===== config.mk =====
export PLATFORM = ihp-sg13g2
export DESIGN_NAME = uart_rx_cmd_decoder
export DESIGN_NICKNAME = d
export VERILOG_FILES = /design/src/rtl/uart_rx_cmd_decoder.sv
export SDC_FILE = /design/constraint.sdc
export NUM_CORES = 1
export LEC_CHECK = 0
export ABC_AREA = 1
export BUFFER_PORTS_ARGS = -buffer_cell sg13g2_buf_1
export CORE_MARGIN = 24
export CORE_UTILIZATION = 48
export CTS_BUF_LIST = sg13g2_buf_16
export DETAILED_ROUTE_END_ITERATION = 16
export PLACE_DENSITY = 0.74
export SYNTH_ARGS = -nofsm -noshare
export SYNTH_HDL_FRONTEND = slang
export SYNTH_SLANG_ARGS = --single-unit

===== constraint.sdc =====
create_clock -name RX_clk -period 1.25 [get_ports RX_clk]
set_input_delay 0 -clock RX_clk [delete_from_list [all_inputs] [get_ports RX_clk]]
set_output_delay 0 -clock RX_clk [all_outputs]
set_load 0.02 [all_outputs]

===== src/rtl/uart_rx_cmd_decoder.sv =====
// Command frame parser: turns UART RX byte frames (AA addr data / BB addr) into
// register-file writes and reads, and returns read data on the UART TX path.
module uart_rx_cmd_decoder #(
  parameter int DATA_WIDTH = 8,
  parameter int ADDR_WIDTH = 4,
  parameter int TIMEOUT    = 255
) (
  input  logic                  RX_clk,
  input  logic                  RX_ARST,
  input  logic [DATA_WIDTH-1:0] RX_P_DATA,
  input  logic                  RX_DATA_VLD,
  input  logic                  RX_PAR_ERR,
  input  logic                  RX_STP_ERR,
  input  logic [DATA_WIDTH-1:0] RF_RdData,
  input  logic                  RF_RdData_VLD,
  input  logic                  TX_BUSY,
  output logic [ADDR_WIDTH-1:0] RF_Address,
  output logic [DATA_WIDTH-1:0] RF_WrData,
  output logic                  RF_WrEn,
  output logic                  RF_RdEn,
  output logic [DATA_WIDTH-1:0] TX_P_DATA,
  output logic                  TXDATA_VALID,
  output logic                  CMD_BUSY,
  output logic                  FRM_ERR
);

  // state   | meaning
  // IDLE    | waiting for a command byte
  // WR_ADDR | write frame, waiting for address byte
  // WR_DATA | write frame, waiting for data byte
  // RD_ADDR | read frame, waiting for address byte
  // RD_WAIT | read issued, waiting for register-file data
  // TX_SEND | holding read data until the transmitter is free
  typedef enum logic [2:0] {IDLE, WR_ADDR, WR_DATA, RD_ADDR, RD_WAIT, TX_SEND} state_t;

  localparam int CW = $clog2(TIMEOUT + 1);
  localparam logic [DATA_WIDTH-1:0] CMD_WR = DATA_WIDTH'(8'hAA);
  localparam logic [DATA_WIDTH-1:0] CMD_RD = DATA_WIDTH'(8'hBB);

  state_t                state, state_n;
  logic [CW-1:0]         cnt, cnt_n, cnt_inc;
  logic                  acc, bad, timed, tmo;
  logic [ADDR_WIDTH-1:0] addr_n;
  logic [DATA_WIDTH-1:0] wrdata_n, txd_n;
  logic                  wren_n, rden_n, txv_n, frm_n;

  assign acc     = RX_DATA_VLD & ~RX_PAR_ERR & ~RX_STP_ERR;
  assign bad     = RX_DATA_VLD & (RX_PAR_ERR | RX_STP_ERR);
  assign timed   = (state == WR_ADDR) || (state == WR_DATA) || (state == RD_ADDR) || (state == RD_WAIT);
  assign cnt_inc = cnt + CW'(1);
  assign tmo     = timed && (cnt_inc == CW'(TIMEOUT));

  always_comb begin
    state_n  = state;
    addr_n   = RF_Address;
    wrdata_n = RF_WrData;
    txd_n    = TX_P_DATA;
    wren_n   = 1'b0;
    rden_n   = 1'b0;
    txv_n    = 1'b0;
    frm_n    = 1'b0;
    // A byte (or read data) arriving on the timeout cycle takes priority over the abort.
    case (state)
      IDLE: begin
        if (acc) begin
          if (RX_P_DATA == CMD_WR)      state_n = WR_ADDR;
          else if (RX_P_DATA == CMD_RD) state_n = RD_ADDR;
          else                          frm_n   = 1'b1;
        end else if (bad) begin
          frm_n = 1'b1;
        end
      end
      WR_ADDR: begin
        if (acc) begin
          addr_n  = RX_P_DATA[ADDR_WIDTH-1:0];
          state_n = WR_DATA;
        end else if (bad || tmo) begin
          frm_n   = 1'b1;
          state_n = IDLE;
        end
      end
      WR_DATA: begin
        if (acc) begin
          wrdata_n = RX_P_DATA;
          wren_n   = 1'b1;
          state_n  = IDLE;
        end else if (bad || tmo) begin
          frm_n   = 1'b1;
          state_n = IDLE;
        end
      end
      RD_ADDR: begin
        if (acc) begin
          addr_n  = RX_P_DATA[ADDR_WIDTH-1:0];
          rden_n  = 1'b1;
          state_n = RD_WAIT;
        end else if (bad || tmo) begin
          frm_n   = 1'b1;
          state_n = IDLE;
        end
      end
      RD_WAIT: begin
        if (RF_RdData_VLD) begin
          txd_n   = RF_RdData;
          state_n = TX_SEND;
        end else if (tmo) begin
          frm_n   = 1'b1;
          state_n = IDLE;
        end
      end
      TX_SEND: begin
        if (!TX_BUSY) begin
          txv_n   = 1'b1;
          state_n = IDLE;
        end
      end
      default: state_n = IDLE;
    endcase

    cnt_n = cnt_inc;
    if ((state_n != state) || acc || !timed) cnt_n = '0;
  end

  always_ff @(posedge RX_clk or posedge RX_ARST) begin
    if (RX_ARST) begin
      state        <= IDLE;
      cnt          <= '0;
      RF_Address   <= '0;
      RF_WrData    <= '0;
      RF_WrEn      <= 1'b0;
      RF_RdEn      <= 1'b0;
      TX_P_DATA    <= '0;
      TXDATA_VALID <= 1'b0;
      CMD_BUSY     <= 1'b0;
      FRM_ERR      <= 1'b0;
    end else begin
      state        <= state_n;
      cnt          <= cnt_n;
      RF_Address   <= addr_n;
      RF_WrData    <= wrdata_n;
      RF_WrEn      <= wren_n;
      RF_RdEn      <= rden_n;
      TX_P_DATA    <= txd_n;
      TXDATA_VALID <= txv_n;
      CMD_BUSY     <= (state_n != IDLE);
      FRM_ERR      <= frm_n;
    end
  end

endmodule


==> results of run 1 <==
## metal layers
| metal | vias to the layer above | routed length (um) | GRT usage (%) |
|---|---|---|---|
| Metal2 | 692 | 3420 | 14.3 |
| Metal5 | - | 0 | 0 |
| Metal1 | 817 | - | - |
| Metal4 | 0 | 89 | 0 |
| Metal3 | 20 | 2980 | 9.11 |
## power by group
part	total [mW]	switching [mW]	internal [mW]
logic	1.03	0.595	0.433
clock network	1.45	0.395	1.05
registers	2.07	0.0982	1.97
## state kept, by name (all words and copies together), names as in the netlist
| register | flops |
|---|---|
| TXDATA_VALID | 1 |
| FRM_ERR | 1 |
| RF_RdEn | 1 |
| RF_WrData | 8 |
| CMD_BUSY | 1 |
| RF_Address | 4 |
| TX_P_DATA | 8 |
| state | 3 |
| RF_WrEn | 1 |
| cnt | 8 |
## cell type report
cell class              instances  area (um^2)  share of cell area [%]
repair buffers                104          782                    18.2
flip-flops and latches         36         1770                    41.3
clock inverters                 4         21.8                   0.507
clock buffers                   9          408                    9.51
multi-input cells             112         1180                    27.6
inverters                      21          123                    2.88
## path summary, 6_finish.rpt
check / cells after the start / to
max: 12 / cnt[4]
min: 2 / TX_P_DATA[1]
max reg2reg: 12 / cnt[4]
min reg2reg: 2 / RF_WrData[2]
max in group asynchronous: 3 / cnt[4]
min in group asynchronous: 2 / RF_WrData[5]
## cells in the final DEF, fill, tap and decap left out, types with 2 or more instances in the layout
master	instances
nor2b_2	10
nand4_1	4
dfrbpq_1	32
nor2_2	6
nand3_1	12
nand2_1	16
dfrbpq_2	4
xnor2_1	3
inv_1	22
nor3_1	5
nand2_2	9
o21ai_1	7
buf_16	9
nor2_1	15
inv_2	2
a21oi_1	5
xor2_1	2
nor2b_1	2
buf_1	101
mux2_1	12
## kinds of logic after synthesis
group | share of synthesized area [%]
DFF | 57.1
AOI/OAI and AO/OA | 3.82
muxes | 7.05
buffers and inverters | 5.23
xor gates and xnor gates | 2.35
and+or+nand+nor | 24.4
## stage by stage
stage,power [mW],worst slack [ns]
2_1_floorplan,2.69,0.0400
3_5_place_dp,3.08,-0.0153
3_3_place_gp,3.06,-0.0115
5_1_grt,4.75,-0.158
6_report,4.54,-0.0711
4_1_cts,4.57,0.00168
## timing repair
action	CTS	global route
pin swaps	3	6
endpoints found under the setup margin	8	15
setup buffers	25	3
hold endpoints to repair	1	0
hold buffers	1	0
gates resized for setup	4	6
## worst max-delay path, stage by stage, from the launching register on
cell and delay, ns:
dfrbpq_2 0.19, nand2_2 0.07, nor2_2 0.12, nand4_1 0.15, nand2_2 0.09, nand2_2 0.08, nand2_2 0.04, nand3_1 0.10
nand2_1 0.06, nor2b_2 0.11, nand2_2 0.05, buf_8 0.09, nor2b_2 0.04
==> results.cfg, run 1 <==
[status]
status = finished with violations
violations = negative setup slack

[synthesis]
synthCells = 172
yosysMostFrequentCell = dfrbpq_1
syn_area_um2 = 3090
synth.net_count = 195
synth_area_per_cell_um2 = 17.9
yosysWarnings = 1
synthFlopType = dfrbpq_1
ys_types = 22
synth-seq-cells = 36
yosysTopAreaCellShare_pct = 57.1
synthTopCellsByArea = dfrbpq_1 (57%), mux2_1 (7.1%), nor2_1 (4.2%), nor2b_2 (4.1%), nand2_1 (3.8%)
synth-seq-area-share_pct = 57.1
synth.top_cells.by_count = dfrbpq_1 (36), inv_1 (18), nor2_1 (18)
synth_area_leader_cell = dfrbpq_1

[layout]
final_cell_area_um2 = 4290
insertedDiodeCount = 0
final_util_pct = 70.8
syn_to_final_growth_pct = 39.0
drive_gt1_share_pct = 15.7
fillers = 261
stdcell_count = 286
final_nets = 307

[sta]
setup_viol = 9
slew_headroom_pct = 90.8
rsz0062_at_grt = true
drv_slew = 0
setup_tns_ns = -0.533
hold_violations = 0
setup_ws_ns = -0.0711
skew_ns = 0.00471
drv_fanout = 0
worst_slew_pin_slew_ns = 0.230
fmax_mhz = 757
fin_crit_sh_pct = 106
fin_hold_ws_ns = 0.0372
layout_min_cycle_time_ns = 1.32

[global_route]
grt_pass1_vias = 1608
antenna_found_initial = 0
grt_pass1_wl_mm = 10.1
grt.total_usage_pct = 5.70
grt_overflow = 0
grt_max_degree = 9

[critical_path]
worstSetupStartpointType = flip-flop
crit_fanout = 8
cp_data_arrival_time_ns = 1.36
critPathKind = flip-flop to flip-flop
r2r_start = cnt[0]
cp-end-kind = flip-flop
rrSetupSlack_ns = -0.07
crit_required_ns = 1.29
startpoint = cnt[0]

[worst_hold_path]
holdCritPathClass = input pin to flip-flop
min-delay-start = RF_RdData[1]

[floorplanning]
start_util_pct = 50.9
die_area_um2 = 16400
io_pins = 48
taps = 0
rows = 20
die_width_um = 128
core-area_um2 = 6060
die_h_um = 128

[clocking]
h-tree-depth = 3
tritoncts = built
clk-insertion-delay-late_ns = 0.16
path_clk_slew_ns = 0.02
numCtsBuffers = 9
clockBufferDepth = 2
cts.sinks = 36
clockRootBuffer = buf_16

[place]
gp_congestion = 0.537
hpwlAfterDp_mm = 4.67
dpl_cell_area_um2 = 3630
io_buffer_count = 47
dpl.cell_count = 247

[detailed_routing]
route.vias.total = 1529
drt_first_pass_iters = 4
drt_iter0_drc = 70
wirelength_mm = 6.49
viasPerCell = 5.35
antenna_left = 0
wl_per_cell_um = 22.7
post-route-drc-count = 0

[power_and_ir_drop]
power_density_nw_per_um2 = 1060
irDropWorstVdd_uv = 8040
leakage_nw = 145

[run]
drv_cap = 0
(Power assumes the default switching activity.)
==> run 2, diff against run 1 <==
--- a/config.mk
+++ b/config.mk
@@ -11,7 +11,7 @@
 export CORE_UTILIZATION = 48
 export CTS_BUF_LIST = sg13g2_buf_16
 export DETAILED_ROUTE_END_ITERATION = 16
-export PLACE_DENSITY = 0.74
+export PLACE_DENSITY_LB_ADDON = 0.15
 export SYNTH_ARGS = -nofsm -noshare
 export SYNTH_HDL_FRONTEND = slang
 export SYNTH_SLANG_ARGS = --single-unit
==> results.cfg, run 2 (same netlist as run 1, synthesis figures left out) <==
[layout]
drive_gt1_share_pct = 16.7
syn_to_final_growth_pct = 38.1
mostFrequentLayoutCell = buf_1
insertedDiodeCount = 0
mostFrequentLayoutCells = buf_1 (94), dfrbpq_1 (31), inv_1 (22), nor2_1 (16), nand2_1 (16)
fillers = 273
final_nets = 302
reg.largest.list = RF_WrData: 8 flops, TX_P_DATA: 8 flops, cnt: 8 flops
final_util_pct = 70.3

[clocking]
clockRootBuffer = buf_16
path_clk_slew_ns = 0.02
clockBufferDepth = 2
clk-insertion-delay-late_ns = 0.16
cts.sinks = 36
tritoncts = built
h-tree-depth = 3
numCtsBuffers = 9

[critical_path]
cp_data_arrival_time_ns = 1.38
slowest_delay_ns = 0.18
crit_fanout = 8
worstSetupStartpointType = flip-flop
crit_top_cell = nand2_2
crit_required_ns = 1.29
critical_path.cell_chain = nand2_2, nor2_2, buf_2, nand4_1, nand2_2, nand2_2, nand2_2, nand3_1, nand2_1, nor2b_2, nand2_2, buf_8, nor2b_2
cp-end-kind = flip-flop
slowest_stage = dfrbpq_2
critPathKind = flip-flop to flip-flop

[sta]
setup_ws_ns = -0.0875
hold_violations = 0
fin_crit_sh_pct = 107
fmax_mhz = 748
slew_headroom_pct = 90.4
setup_viol = 8
skew_ns = 0.00124
fin_hold_ws_ns = 0.0340
rsz0062_at_grt = true
drv_slew = 0
drv_fanout = 0
layout_min_cycle_time_ns = 1.34
worst_slew_pin_slew_ns = 0.240

[place]
gp_congestion = 0.540
io_buffer_count = 47
hpwlAfterDp_mm = 4.85

[global_route]
grt_max_degree = 9
grt.total_usage_pct = 5.62
grt_pass1_vias = 1577
antenna_found_initial = 0
grt_pass1_wl_mm = 10.0
grt_overflow = 0

[floorplanning]
rows = 20
io_pins = 48
die_area_um2 = 16400
start_util_pct = 50.9
taps = 0
core-area_um2 = 6060
die_h_um = 128
die_width_um = 128

[power_and_ir_drop]
leakage_nw = 144
power_density_nw_per_um2 = 1060
irDropWorstVdd_uv = 10400
power.total_mw = 4.53

[worst_hold_path]
holdCritPathClass = input pin to flip-flop

[status]
status = finished with violations
violations = negative setup slack

[detailed_routing]
viasPerCell = 5.38
drt_first_pass_iters = 4
post-route-drc-count = 0
route.vias.total = 1513
wl_per_cell_um = 23.0
wirelength_mm = 6.47
drt_iter0_drc = 59
antenna_left = 0

[run]
drv_cap = 0
-- run 2: per-stage QoR --
stage | instance area [um^2] | std cells | setup WS, ns | setup TNS [ns]
after detailed placement | 3620 | 244 | -0.0441 | -0.324
after global routing | 4260 | 281 | -0.162 | -1.27
final | 4260 | 281 | -0.0875 | -0.669
after global placement | 3620 | 244 | 0.0156 | 0
after floorplan | 3090 | 172 | 0.0400 | 0
after CTS | 4210 | 275 | -0.0177 | -0.0835
-- run 2: area by class of cell --
type                       count  area, um^2  area share, %
inverter                      21         123           2.89
sequential                    36        1770           41.6
clock buffer                   9         408           9.58
clock inverter                 4        21.8          0.511
timing repair buffer          99         755           17.7
multi-input combinational    112        1180           27.7
-- run 2: timing repair --
item,CTS,global route
setup endpoints to repair,8,10
hold buffers,1,0
pin swaps,5,4
endpoints found under the hold margin,1,0
gates resized for setup,7,3
setup buffers,17,7
-- run 2: worst paths after layout --
path	startpoint	to	slack (ns)	cells after the start
max	cnt[2]	cnt[5]	-0.09	13
min	RF_RdData[7]	TX_P_DATA[7]	0.03	2
max reg2reg	cnt[2]	cnt[5]	-0.09	13
min reg2reg	RF_WrData[2]	RF_WrData[2]	0.29	2
max in group asynchronous	RX_ARST	RF_Address[0]	0.79	3
min in group asynchronous	RX_ARST	TX_P_DATA[3]	0.15	2
-- run 2: power breakdown --
group | internal (mW) | switching, mW
Combinational | 0.422 | 0.587
Clock | 1.05 | 0.390
Sequential | 1.97 | 0.101
-- run 2: worst max-delay path: cells and delay by family (launching register included) --
| family | cells | cell delay, ns |
|---|---|---|
| AND/OR/NAND/NOR | 11 | 0.83 |
| flip-flops | 1 | 0.18 |
| buffers and inverters | 2 | 0.19 |
-- run 2: per-layer routing --
| metal | GRT usage (%) | wire, um | vias to the layer above |
|---|---|---|---|
| Metal4 | 0.345 | 233 | 2 |
| Metal1 | - | - | 801 |
| Metal2 | 13.7 | 3220 | 674 |
| Metal5 | 0 | 30 | - |
| Metal3 | 9.02 | 2990 | 36 |
